**src/rtl/mvm_request_ctrl.sv**
```systemverilog
// Sequences vertex fetch (4 words) -> mat_vec_mult4D launch -> 4-word result stream, per vertex.
// Latency: 5 fetch + 1 launch + 1 arm + engine time + 1 cycles from FETCH entry to the first out_valid.
// Backpressure: EMIT holds out_data/out_last until out_ready; start is ignored while busy.
module mvm_request_ctrl #(
    parameter int ADDR_W = 16
) (
    input  logic              clock,
    input  logic              resetn,
    input  logic              start,
    input  logic [ADDR_W-1:0] base_addr,
    input  logic [ADDR_W-1:0] vcount,
    output logic              busy,
    output logic              cmd_done,
    output logic              mem_rd,
    output logic [ADDR_W-1:0] mem_addr,
    input  logic [31:0]       mem_rdata,
    output logic              eng_start,
    output logic [31:0]       eng_v1,
    output logic [31:0]       eng_v2,
    output logic [31:0]       eng_v3,
    output logic [31:0]       eng_v4,
    input  logic              eng_done,
    input  logic [31:0]       eng_o1,
    input  logic [31:0]       eng_o2,
    input  logic [31:0]       eng_o3,
    input  logic [31:0]       eng_o4,
    output logic              out_valid,
    input  logic              out_ready,
    output logic [31:0]       out_data,
    output logic              out_last
);

    typedef enum logic [2:0] {
        IDLE,
        FETCH,
        LAUNCH,
        ARM,
        WAIT,
        EMIT
    } state_t;

    state_t            state_q, state_d;
    logic [ADDR_W-1:0] cnt_q, cnt_d;
    logic [ADDR_W-1:0] vidx_q, vidx_d;
    logic [ADDR_W-1:0] ptr_q, ptr_d;
    logic [2:0]        fcnt_q, fcnt_d;
    logic [1:0]        widx_q, widx_d;
    logic              done_q, done_d;
    logic [31:0]       vreg_q [4];
    logic [31:0]       res_q [4];
    logic              last_vtx;

    // Compare against count-1 so a full-range vertex count never overflows the index.
    assign last_vtx = (vidx_q == (cnt_q - ADDR_W'(1)));

    always_comb begin
        state_d = state_q;
        cnt_d   = cnt_q;
        vidx_d  = vidx_q;
        ptr_d   = ptr_q;
        fcnt_d  = fcnt_q;
        widx_d  = widx_q;
        done_d  = 1'b0;
        case (state_q)
            IDLE: begin
                if (start) begin
                    if (vcount != '0) begin
                        state_d = FETCH;
                        cnt_d   = vcount;
                        ptr_d   = base_addr;
                        vidx_d  = '0;
                        fcnt_d  = '0;
                    end else begin
                        done_d = 1'b1;
                    end
                end
            end
            FETCH: begin
                if (fcnt_q == 3'd4) begin
                    state_d = LAUNCH;
                    fcnt_d  = '0;
                end else begin
                    fcnt_d = fcnt_q + 3'd1;
                end
            end
            LAUNCH: state_d = ARM;
            ARM: begin
                if (!eng_done) state_d = WAIT;
            end
            WAIT: begin
                if (eng_done) begin
                    state_d = EMIT;
                    widx_d  = '0;
                end
            end
            EMIT: begin
                if (out_ready) begin
                    widx_d = widx_q + 2'd1;
                    if (widx_q == 2'd3) begin
                        if (last_vtx) begin
                            state_d = IDLE;
                            done_d  = 1'b1;
                        end else begin
                            state_d = FETCH;
                            vidx_d  = vidx_q + ADDR_W'(1);
                            ptr_d   = ptr_q + ADDR_W'(4);
                            fcnt_d  = '0;
                        end
                    end
                end
            end
            default: state_d = IDLE;
        endcase
    end

    always_ff @(posedge clock or negedge resetn) begin
        if (!resetn) begin
            state_q <= IDLE;
            cnt_q   <= '0;
            vidx_q  <= '0;
            ptr_q   <= '0;
            fcnt_q  <= '0;
            widx_q  <= '0;
            done_q  <= 1'b0;
        end else begin
            state_q <= state_d;
            cnt_q   <= cnt_d;
            vidx_q  <= vidx_d;
            ptr_q   <= ptr_d;
            fcnt_q  <= fcnt_d;
            widx_q  <= widx_d;
            done_q  <= done_d;
        end
    end

    // Read data for fetch step k lands one cycle later, i.e. while fcnt = k+1.
    always_ff @(posedge clock or negedge resetn) begin
        if (!resetn) begin
            for (int i = 0; i < 4; i++) begin
                vreg_q[i] <= '0;
                res_q[i]  <= '0;
            end
        end else begin
            if (state_q == FETCH && fcnt_q != 3'd0)
                vreg_q[2'(fcnt_q - 3'd1)] <= mem_rdata;
            if (state_q == WAIT && eng_done) begin
                res_q[0] <= eng_o1;
                res_q[1] <= eng_o2;
                res_q[2] <= eng_o3;
                res_q[3] <= eng_o4;
            end
        end
    end

    assign busy      = (state_q != IDLE);
    assign cmd_done  = done_q;
    assign mem_rd    = (state_q == FETCH) && !fcnt_q[2];
    assign mem_addr  = ptr_q + ADDR_W'(fcnt_q[1:0]);
    assign eng_start = (state_q == LAUNCH);
    assign eng_v1    = vreg_q[0];
    assign eng_v2    = vreg_q[1];
    assign eng_v3    = vreg_q[2];
    assign eng_v4    = vreg_q[3];
    assign out_valid = (state_q == EMIT);
    assign out_data  = res_q[widx_q];
    assign out_last  = out_valid && (widx_q == 2'd3) && last_vtx;

endmodule
```
**config.mk**
```make
export PLATFORM = asap7
export DESIGN_NAME = mvm_request_ctrl
export DESIGN_NICKNAME = d
export VERILOG_FILES = /design/src/rtl/mvm_request_ctrl.sv
export SDC_FILE = /design/constraint.sdc
export NUM_CORES = 1
export LEC_CHECK = 0
export ABC_AREA = 1
export BUFFER_PORTS_ARGS = -buffer_cell BUFx3_ASAP7_75t_R
export CAP_MARGIN = 20
export CORE_MARGIN = 1
export CORE_UTILIZATION = 60
export CORNER = TC
export DETAILED_ROUTE_END_ITERATION = 12
export PLACE_DENSITY = 0.95
export SKIP_LAST_GASP = 1
export SLEW_MARGIN = 20
export SYNTH_ARGS = -nofsm -noshare
export SYNTH_HDL_FRONTEND = slang
export SYNTH_SLANG_ARGS = --single-unit
export TNS_END_PERCENT = 20
```
**constraint.sdc**
```tcl
# times in ps, capacitances in fF
create_clock -name clock -period 1070 [get_ports clock]
set_input_delay 0 -clock clock [delete_from_list [all_inputs] [get_ports clock]]
set_output_delay 0 -clock clock [all_outputs]
set_load 0.5 [all_outputs]
```
==> impl_metrics.py, run 1 <==
metrics = {
    "finish": {
        "nets": 3577,
        "drive_above_1_share": 0.465,
        "syn2layout_area_growth_pct": 55.4,
        "fin_area_um2": 372,
        "seqCellArea_um2": 119,
        "layout.cells.most_common": "BUFx2",
        "final_cell_mix": "BUFx2, AO21x1, BUFx3",
        "fill_cells": 776,
        "antenna_cells": 0,
        "fin_cells": 3552,
        "multiInputGateArea_um2": 104,
    },
    "timing": {
        "whs_ps": 1.39,
        "fmax_mhz": 1870,
        "maxSlewViolCount": 5,
        "setup_viol": 0,
        "relSlewSlack": -0.00262,
        "clock_skew_ps": 7.44,
        "finalCriticalPeriod_ps": 535,
        "setup_tns_ps": 0,
        "worst_slack_ps": 535,
        "max_slew.worst_pin.slew_ps": 321,
        "rsz0062_at_grt": "false",
        "hold_violations": 0,
        "min_period_over_period": 0.500,
    },
    "yosys": {
        "synth_area_um2": 239,
        "synth_seq_cells": 313,
        "ys_types": 30,
        "syn_inst": 1701,
        "synth-warning-count": 1,
        "ys_seq_area_frac": 0.495,
        "syn_area_per_cell_um2": 0.141,
    },
    "routing": {
        "wl_m3_um": 5350,
        "first_iter_violations": 1018,
        "drc": 0,
        "wirelength_um": 11100,
        "wl_m2_um": 2220,
        "wl_per_cell_um": 3.11,
        "postRouteAntennaNets": 0,
        "wl_m4_um": 2090,
        "vias": 27500,
        "drt-vias-per-instance": 7.75,
        "first_pass_iters": 5,
    },
    "power": {
        "power.leakage_nw": 275,
        "ir_drop_v": 0.00283,
        "power.density_nw_per_um2": 6340,
    },
    "global_routing": {
        "grt_usage": 0.195,
        "grt_max_degree": 142,
        "overflow": 0,
        "grt_pass1_wl_um": 11800,
        "grt_pass1_vias": 21000,
    },
    "clock_tree": {
        "clk_pin_slew_ps": 19,
        "clk_latency_ps": 101,
        "cts_max_path_buffers": 3,
        "cts_root_buf": "BUFx4",
        "cts_tree": "built",
        "cts_buffers": 38,
        "htreeDepth": 2,
        "cts_num_sinks": 313,
    },
    "place": {
        "pre_cts_ws_ps": 601,
        "place_inst": 2454,
        "dp_hpwl_um": 4030,
        "place_congestion": 0.590,
        "io_buffers": 378,
        "placedInstanceArea_um2": 284,
    },
    "worst_hold_path": {
        "min_path_type": "in2async",
    },
    "outcome": {
        "status": "complete, but fails checks",
        "violations": "slew limit",
    },
    "critical_path": {
        "worstPathMaxFanout": 42,
        "startpoint_type": "flop",
        "arrival_ps": 626,
        "end_kind": "flop",
        "crit_type": "reg2reg",
        "required_ps": 1160,
    },
    "floorplanning": {
        "io_pins": 379,
        "core_um2": 393,
        "die_w_um": 22.0,
        "rows": 73,
        "initial_core_util": 0.610,
        "die_area_um2": 483,
        "die_h_um": 22.0,
    },
    "job": {
        "drv_cap": 0,
    },
}
==> routing by layer <==
layer	up-vias	GRT usage	part of all wire
M6	24	0	0.0063
M5	101	0.0984	0.11
M2	13300	0.363	0.20
M1	8465	-	-
M7	-	0	0.0060
M3	4544	0.429	0.48
M4	1135	0.0647	0.19
==> report_power, final <==
| part | switching, mW | internal, mW |
|---|---|---|
| Combinational | 0.649 | 0.663 |
| Clock | 0.142 | 0.182 |
| Sequential | 0.168 | 0.554 |
| Total | 0.959 | 1.40 |
==> final cells by class <==
cell class,count,share of cell area
clock buffers,65,0.0277
clock inverters,2,0.000392
inverters,205,0.0241
multi-input cells,1083,0.279
flip-flops and latches,313,0.319
well taps,146,0.0114
tie cells,313,0.0368
repair buffers,1425,0.302
==> worst max-delay path, stage by stage (launching register included) <==
cell and delay (ps):
DFFASRHQNx1 91, INVx1 31, AND3x1 56, AND3x1 127, BUFx3 95, NOR2x1 36, AO21x1 32, BUFx2 22
==> per-stage QoR <==
stage / power (mW) / utilization
finish: 2.36 / 0.948
CTS: 2.10 / 0.844
global route: 2.37 / 0.948
detailed placement: 1.66 / 0.723
floorplan: 1.41 / -
global placement: 1.64 / 0.723
==> final timing paths <==
check                        endpoint        from  slack, ps  cells past startpoint
hold reg to reg            eng_v4[29]  eng_v4[29]         78                      2
min in group clock          res_q[82]  eng_o2[18]          3                      7
hold / removal              res_q[33]      resetn          1                      6
max in group asynchronous   res_q[37]      resetn        927                      8
setup reg to reg           eng_v1[28]  state_q[0]        535                      7
setup / recovery           eng_v1[28]  state_q[0]        535                      7
==> cell usage after synthesis <==
master | count | area share
BUFx6f | 3 | 0.0018
AOI22x1 | 4 | 0.0024
DFFASRHQNx1 | 313 | 0.50
OR4x1 | 6 | 0.0026
AO21x1 | 430 | 0.16
OAI21x1 | 80 | 0.039
OAI22x1 | 2 | 0.0012
TIEHIx1 | 1 | 0.00018
AND4x1 | 1 | 0.00043
NAND2x1 | 78 | 0.028
AND2x4 | 1 | 0.00061
XNOR2x2 | 11 | 0.0074
XOR2x2 | 37 | 0.025
BUFx3 | 3 | 0.0011
NOR2x1 | 333 | 0.12
AOI21x1 | 8 | 0.0039
AND2x2 | 20 | 0.0073
OR2x2 | 5 | 0.0018
OA21x2 | 11 | 0.0047
NOR2x2 | 3 | 0.0018
NAND2x2 | 4 | 0.0024
INVx1 | 205 | 0.037
NAND3x1 | 16 | 0.011
NOR3x1 | 7 | 0.0047
FAx1 | 1 | 0.00085
AND3x1 | 15 | 0.0055
BUFx2 | 90 | 0.027
XNOR2x1 | 1 | 0.00073
OR3x1 | 9 | 0.0033
BUFx12f | 3 | 0.0033
==> sequential cells by signal, indices dropped and copies added, names as in the netlist, 16 cells and up <==
register and flops:
cnt_q 16, eng_v4 32, res_q 128, eng_v3 32, eng_v2 32, vidx_q 16
ptr_q 16, eng_v1 32
==> cell families (layout without fill, tap and decap cells) <==
group | after synthesis | after routing | synth area share
fa+ha+maj | 1 | 1 | 0.000852
simple gates | 498 | 498 | 0.191
flops | 313 | 313 | 0.495
xor+xnor | 49 | 49 | 0.0329
compound gates | 535 | 535 | 0.208
buf+inv | 304 | 1697 | 0.0711
other cells | 1 | 313 | 0.000183
==> what timing repair did <==
item	CTS	global route
hold buffers	505	519
setup buffers	0	0
hold endpoints to repair	434	445
Note: power is estimated with default switching activity, not from simulation.
==> inputs of run 2 (changes only) <==
--- a/config.mk
+++ b/config.mk
@@ -9,10 +9,10 @@
 export BUFFER_PORTS_ARGS = -buffer_cell BUFx3_ASAP7_75t_R
 export CAP_MARGIN = 20
 export CORE_MARGIN = 1
-export CORE_UTILIZATION = 60
+export CORE_UTILIZATION = 51
 export CORNER = TC
 export DETAILED_ROUTE_END_ITERATION = 12
-export PLACE_DENSITY = 0.95
+export PLACE_DENSITY = 0.87
 export SKIP_LAST_GASP = 1
 export SLEW_MARGIN = 20
 export SYNTH_ARGS = -nofsm -noshare
==> constraint.sdc (replaced) <==
# times in ps, capacitances in fF
create_clock -name clock -period 440 [get_ports clock]
set_input_delay 0 -clock clock [delete_from_list [all_inputs] [get_ports clock]]
set_output_delay 0 -clock clock [all_outputs]
set_load 0.5 [all_outputs]
==> impl_metrics.py, run 2 (same netlist as run 1, synthesis figures left out) <==
metrics = {
    "routing": {
        "wl_per_cell_um": 2.66,
        "postRouteAntennaNets": 0,
        "vias": 24600,
        "first_pass_iters": 6,
        "wirelength_um": 9220,
        "drc": 0,
        "drt-vias-per-instance": 7.09,
        "first_iter_violations": 674,
    },
    "floorplanning": {
        "core_um2": 461,
        "io_pins": 379,
        "rows": 79,
        "initial_core_util": 0.520,
        "die_h_um": 23.7,
        "die_w_um": 23.7,
        "die_area_um2": 560,
    },
    "place": {
        "place_congestion": 0.580,
        "io_buffers": 378,
        "pre_cts_ws_ps": 19.8,
        "dp_hpwl_um": 4170,
    },
    "clock_tree": {
        "cts_max_path_buffers": 3,
        "cts_tree": "built",
        "cts_buffers": 18,
        "clk_latency_ps": 91,
        "cts_num_sinks": 313,
        "cts_root_buf": "BUFx8",
        "htreeDepth": 1,
        "clk_pin_slew_ps": 19,
    },
    "power": {
        "power.leakage_nw": 268,
        "ir_drop_v": 0.0116,
        "total_power_mw": 5.44,
        "power.density_nw_per_um2": 14900,
    },
    "finish": {
        "drive_above_1_share": 0.451,
        "antenna_cells": 0,
        "top_register": "res_q",
        "multiInputGateArea_um2": 104,
        "post-route-util": 0.792,
        "syn2layout_area_growth_pct": 52.3,
        "final_cell_mix": "BUFx2, AO21x1, BUFx3",
        "largest_register_ffs": 128,
        "seqCellArea_um2": 119,
        "fill_cells": 1530,
        "layout.cells.most_common": "BUFx2",
        "nets": 3501,
    },
    "timing": {
        "relSlewSlack": 0.329,
        "clock_skew_ps": 10.2,
        "fmax_mhz": 2310,
        "worst_slack_ps": 6.77,
        "maxSlewViolCount": 0,
        "max_slew.worst_pin.slew_ps": 215,
        "min_period_over_period": 0.985,
        "setup_viol": 0,
        "whs_ps": 0.662,
        "hold_violations": 0,
        "finalCriticalPeriod_ps": 433,
        "rsz0062_at_grt": "true",
    },
    "critical_path": {
        "crit_start": "cnt_q[5]",
        "critical-path-slowest-cell": "DFFASRHQNx1",
        "crit_path_end": "ptr_q[12]",
        "path_cells": "NAND2x1 -> NOR2x2 -> NAND2x2 -> NOR2x2 -> NOR2x1 -> INVx1 -> NAND2x1 -> NOR2x1 -> NAND2x1 -> NOR2x1 -> AOI21x1 -> NAND2x2 -> BUFx10 -> OAI21x1 -> BUFx2",
        "end_kind": "flop",
        "crit_type": "reg2reg",
        "arrival_ps": 501,
        "ff2ff_path_depth": 15,
        "r2r-end": "ptr_q[12]",
        "slowest_delay_ps": 72,
        "required_ps": 508,
        "worstPathMaxFanout": 30,
        "r2r_slack_ps": 7,
        "timing.rr.start": "cnt_q[5]",
        "startpoint_type": "flop",
    },
    "outcome": {
        "status": "finished clean",
    },
    "global_routing": {
        "grt_pass1_wl_um": 10700,
        "grt_pass1_vias": 20100,
        "overflow": 0,
        "grt_max_degree": 98,
        "grt_usage": 0.148,
    },
    "job": {
        "drv_cap": 0,
    },
    "worst_hold_path": {
        "min_path_type": "in2reg",
    },
}
-- run 2: cell type report --
class                   count  share of cell area
inverters                 205              0.0247
tie cells                 313              0.0375
multi-input cells        1083               0.285
clock inverters             5             0.00136
flip-flops and latches    313               0.325
well taps                 158              0.0126
clock buffers              27              0.0190
repair buffers           1369               0.295
-- run 2: worst min path at each step --
| stage | startpoint | endpoint | slack (ps) | depth (start not counted) |
|---|---|---|---|---|
| 5_1_grt | eng_o2[0] | res_q[64] | -3 | 6 |
| 2_1_floorplan | resetn | cmd_done | -21 | 0 |
| 3_5_place_dp | resetn | ptr_q[7] | 19 | 1 |
| 6_report | eng_o2[27] | res_q[91] | 0.7 | 6 |
| 4_1_cts | eng_o2[30] | res_q[94] | -69 | 2 |
| 3_3_place_gp | eng_o2[14] | res_q[78] | 23 | 2 |
-- run 2: metal layers --
layer,wire length [µm],GRT usage,share of wire
M7,15,0.000800,0.0016
M6,6,0.000110,0.00065
M5,997,0.0558,0.11
M4,1310,0.0310,0.14
M3,4790,0.339,0.52
M2,2100,0.296,0.23
-- run 2: stage by stage --
step / cell area (µm²) / instances / TNS [ps]
global route: 365 / 3473 / -19.7
floorplan: 253 / 2013 / 0
detailed placement: 287 / 2488 / 0
finish: 365 / 3473 / 0
CTS: 331 / 3027 / 0
global placement: 287 / 2488 / 0
-- run 2: critical path, delay by kind of cell, from the launching register on --
kind | cells | cell delay (ps)
flip-flops | 1 | 72
AND/OR/NAND/NOR | 10 | 210
buffers and inverters | 3 | 70
AO/OA/AOI/OAI | 2 | 44
-- run 2: where the power goes --
part	internal (mW)	switching (mW)	leakage [nW]	total [mW]
logic	1.61	1.48	205	3.09
clock network	0.335	0.314	11.3	0.649
registers	1.35	0.351	51.9	1.70
-- run 2: what timing repair did --
action,CTS,global route
setup buffers,2,17
hold buffers,505,428
endpoints found under the setup margin,1,25
cloned,0,0
pin swaps,1,3
endpoints found under the hold margin,391,244
==> inputs of run 3 (changes only) <==
--- a/config.mk
+++ b/config.mk
@@ -12,7 +12,8 @@
 export CORE_UTILIZATION = 51
 export CORNER = TC
 export DETAILED_ROUTE_END_ITERATION = 12
-export PLACE_DENSITY = 0.87
+export PLACE_DENSITY = 0.84
+export RECOVER_POWER = 25
 export SKIP_LAST_GASP = 1
 export SLEW_MARGIN = 20
 export SYNTH_ARGS = -nofsm -noshare
==> impl_metrics.py, run 3 (same netlist as run 1, synthesis figures left out) <==
metrics = {
    "outcome": {
        "status": "complete, but fails checks",
        "violations": "hold timing, slew limit",
    },
    "power": {
        "swShare": 0.392,
        "p_int_mw": 3.29,
        "clkPwrFrac": 0.120,
        "power.density_nw_per_um2": 14800,
        "p_seq_frac": 0.313,
        "power.leakage_nw": 268,
        "ir_drop_v": 0.00922,
        "switchingPower_mw": 2.12,
        "combPwrFrac": 0.567,
    },
    "critical_path": {
        "crit_type": "reg2out",
        "worstPathMaxFanout": 4,
        "required_ps": 440,
        "timing.rr.start": "cnt_q[5]",
        "arrival_ps": 427,
        "startpoint_type": "flop",
        "ff2ff_path_depth": 14,
        "end_kind": "primary output",
        "r2r-end": "ptr_q[8]",
        "r2r_slack_ps": 19,
    },
    "finish": {
        "syn2layout_area_growth_pct": 52.4,
        "layout.cells.most_common": "BUFx2",
        "antenna_cells": 0,
        "final_cell_mix": "BUFx2, AO21x1, BUFx3",
        "top_register": "res_q",
        "fin_cells": 3480,
        "nets": 3509,
        "largest_register_ffs": 128,
        "drive_above_1_share": 0.452,
        "post-route-util": 0.792,
    },
    "timing": {
        "setup_viol": 0,
        "setup_tns_ps": 0,
        "fmax_mhz": 2340,
        "maxSlewViolCount": 72,
        "whs_ps": -0.623,
        "rsz0062_at_grt": "true",
        "worst_slack_ps": 13.5,
        "finalCriticalPeriod_ps": 427,
        "max_slew.worst_pin.slew_ps": 394,
        "hold_violations": 1,
        "relSlewSlack": -0.232,
        "min_period_over_period": 0.969,
        "clock_skew_ps": 9.04,
    },
    "routing": {
        "wl_m3_um": 4670,
        "drc": 0,
        "wl_per_cell_um": 2.55,
        "vias": 24300,
        "postRouteAntennaNets": 0,
        "first_iter_violations": 563,
        "wl_m2_um": 2140,
        "wl_m4_um": 1250,
        "wirelength_um": 8890,
        "drt-vias-per-instance": 6.99,
        "first_pass_iters": 4,
    },
    "clock_tree": {
        "clk_latency_ps": 90,
        "cts_root_buf": "BUFx8",
        "htreeDepth": 1,
        "cts_num_sinks": 313,
        "cts_buffers": 19,
        "clk_pin_slew_ps": 22,
        "cts_tree": "built",
        "cts_max_path_buffers": 3,
    },
    "global_routing": {
        "overflow": 0,
        "grt_pass1_wl_um": 10500,
        "grt_usage": 0.144,
        "grt_max_degree": 128,
        "grt_pass1_vias": 19700,
    },
    "place": {
        "place_inst": 2489,
        "place_congestion": 0.594,
        "dp_hpwl_um": 4110,
        "io_buffers": 378,
        "pre_cts_ws_ps": 11.0,
    },
    "worst_hold_path": {
        "holdCritStartpoint": "eng_o4[5]",
        "hold_depth": 6,
        "hold_end": "res_q[5]",
        "min_path_type": "in2reg",
    },
    "floorplanning": {
        "die_h_um": 23.7,
        "core_um2": 461,
        "die_area_um2": 560,
        "die_w_um": 23.7,
        "initial_core_util": 0.520,
        "io_pins": 379,
        "rows": 79,
    },
    "job": {
        "drv_cap": 0,
    },
}
[run 3: cell count changes in the layout (fill, tap and decap cells not counted), sizes merged]
cell / before / now
INV: 210 / 213
BUF: 1396 / 1400
[run 3: final cells by class]
cell class	instances	area, µm²
clock buffers	24	6.65
multi-input cells	1083	104
flip-flops and latches	313	119
fillers	1541	95.8
well taps	158	4.61
tie cells	313	13.7
repair buffers	1376	108
inverters	205	9.01
clock inverters	8	0.802
[run 3: critical path, stage by stage (launching register included)]
cell         delay [ps]
DFFASRHQNx1          77
INVx1                25
AND2x2               27
NAND2x1              18
NOR2x1               26
AND3x1               44
NAND2x1              28
NOR2x1               25
NAND2x1              14
XOR2x2               34
BUFx3                16
[run 3: worst max path at each step]
stage / startpoint / to / slack (ps) / cells after the start
final: ptr_q[4] / mem_addr[15] / 13 / 10
after global routing: ptr_q[4] / mem_addr[15] / -2 / 10
after CTS: cnt_q[2] / out_last / 3 / 12
after detailed placement: cnt_q[3] / ptr_q[11] / 11 / 14
after global placement: cnt_q[3] / ptr_q[4] / 20 / 14
after floorplan: cnt_q[0] / fcnt_q[0] / 31 / 13
[run 3: layer usage]
metal,part of all wire,up-vias,track usage
M6,0.00023,8,0
M4,0.14,639,0.0338
M5,0.090,12,0.0546
M2,0.24,12400,0.296
M1,-,8313,-
M7,0.0017,-,0
M3,0.53,2936,0.317
[run 3: power groups by stage]
stage / logic, mW / clock network [mW] / registers (mW)
finish: 3.07 / 0.647 / 1.69
global route: 3.15 / 0.666 / 1.70
CTS: 2.74 / 0.639 / 1.65
detailed placement: 2.42 / 0 / 1.67
global placement: 2.40 / 0 / 1.66
floorplan: 1.80 / 0 / 1.63
[run 3: metrics by stage]
| stage | cell area, µm² | power, mW |
|---|---|---|
| floorplan | 253 | 3.43 |
| detailed placement | 287 | 4.09 |
| global route | 365 | 5.52 |
| global placement | 287 | 4.05 |
| finish | 365 | 5.41 |
| CTS | 332 | 5.03 |
[run 3: what timing repair did]
item                       in CTS  in global routing
pin swaps                       0                  4
setup buffers                   1                 15
hold endpoints to repair      416                387
gates resized for setup         0                  2
cloned                          0                  0
hold buffers                  506                436
setup endpoints to repair       1                 19
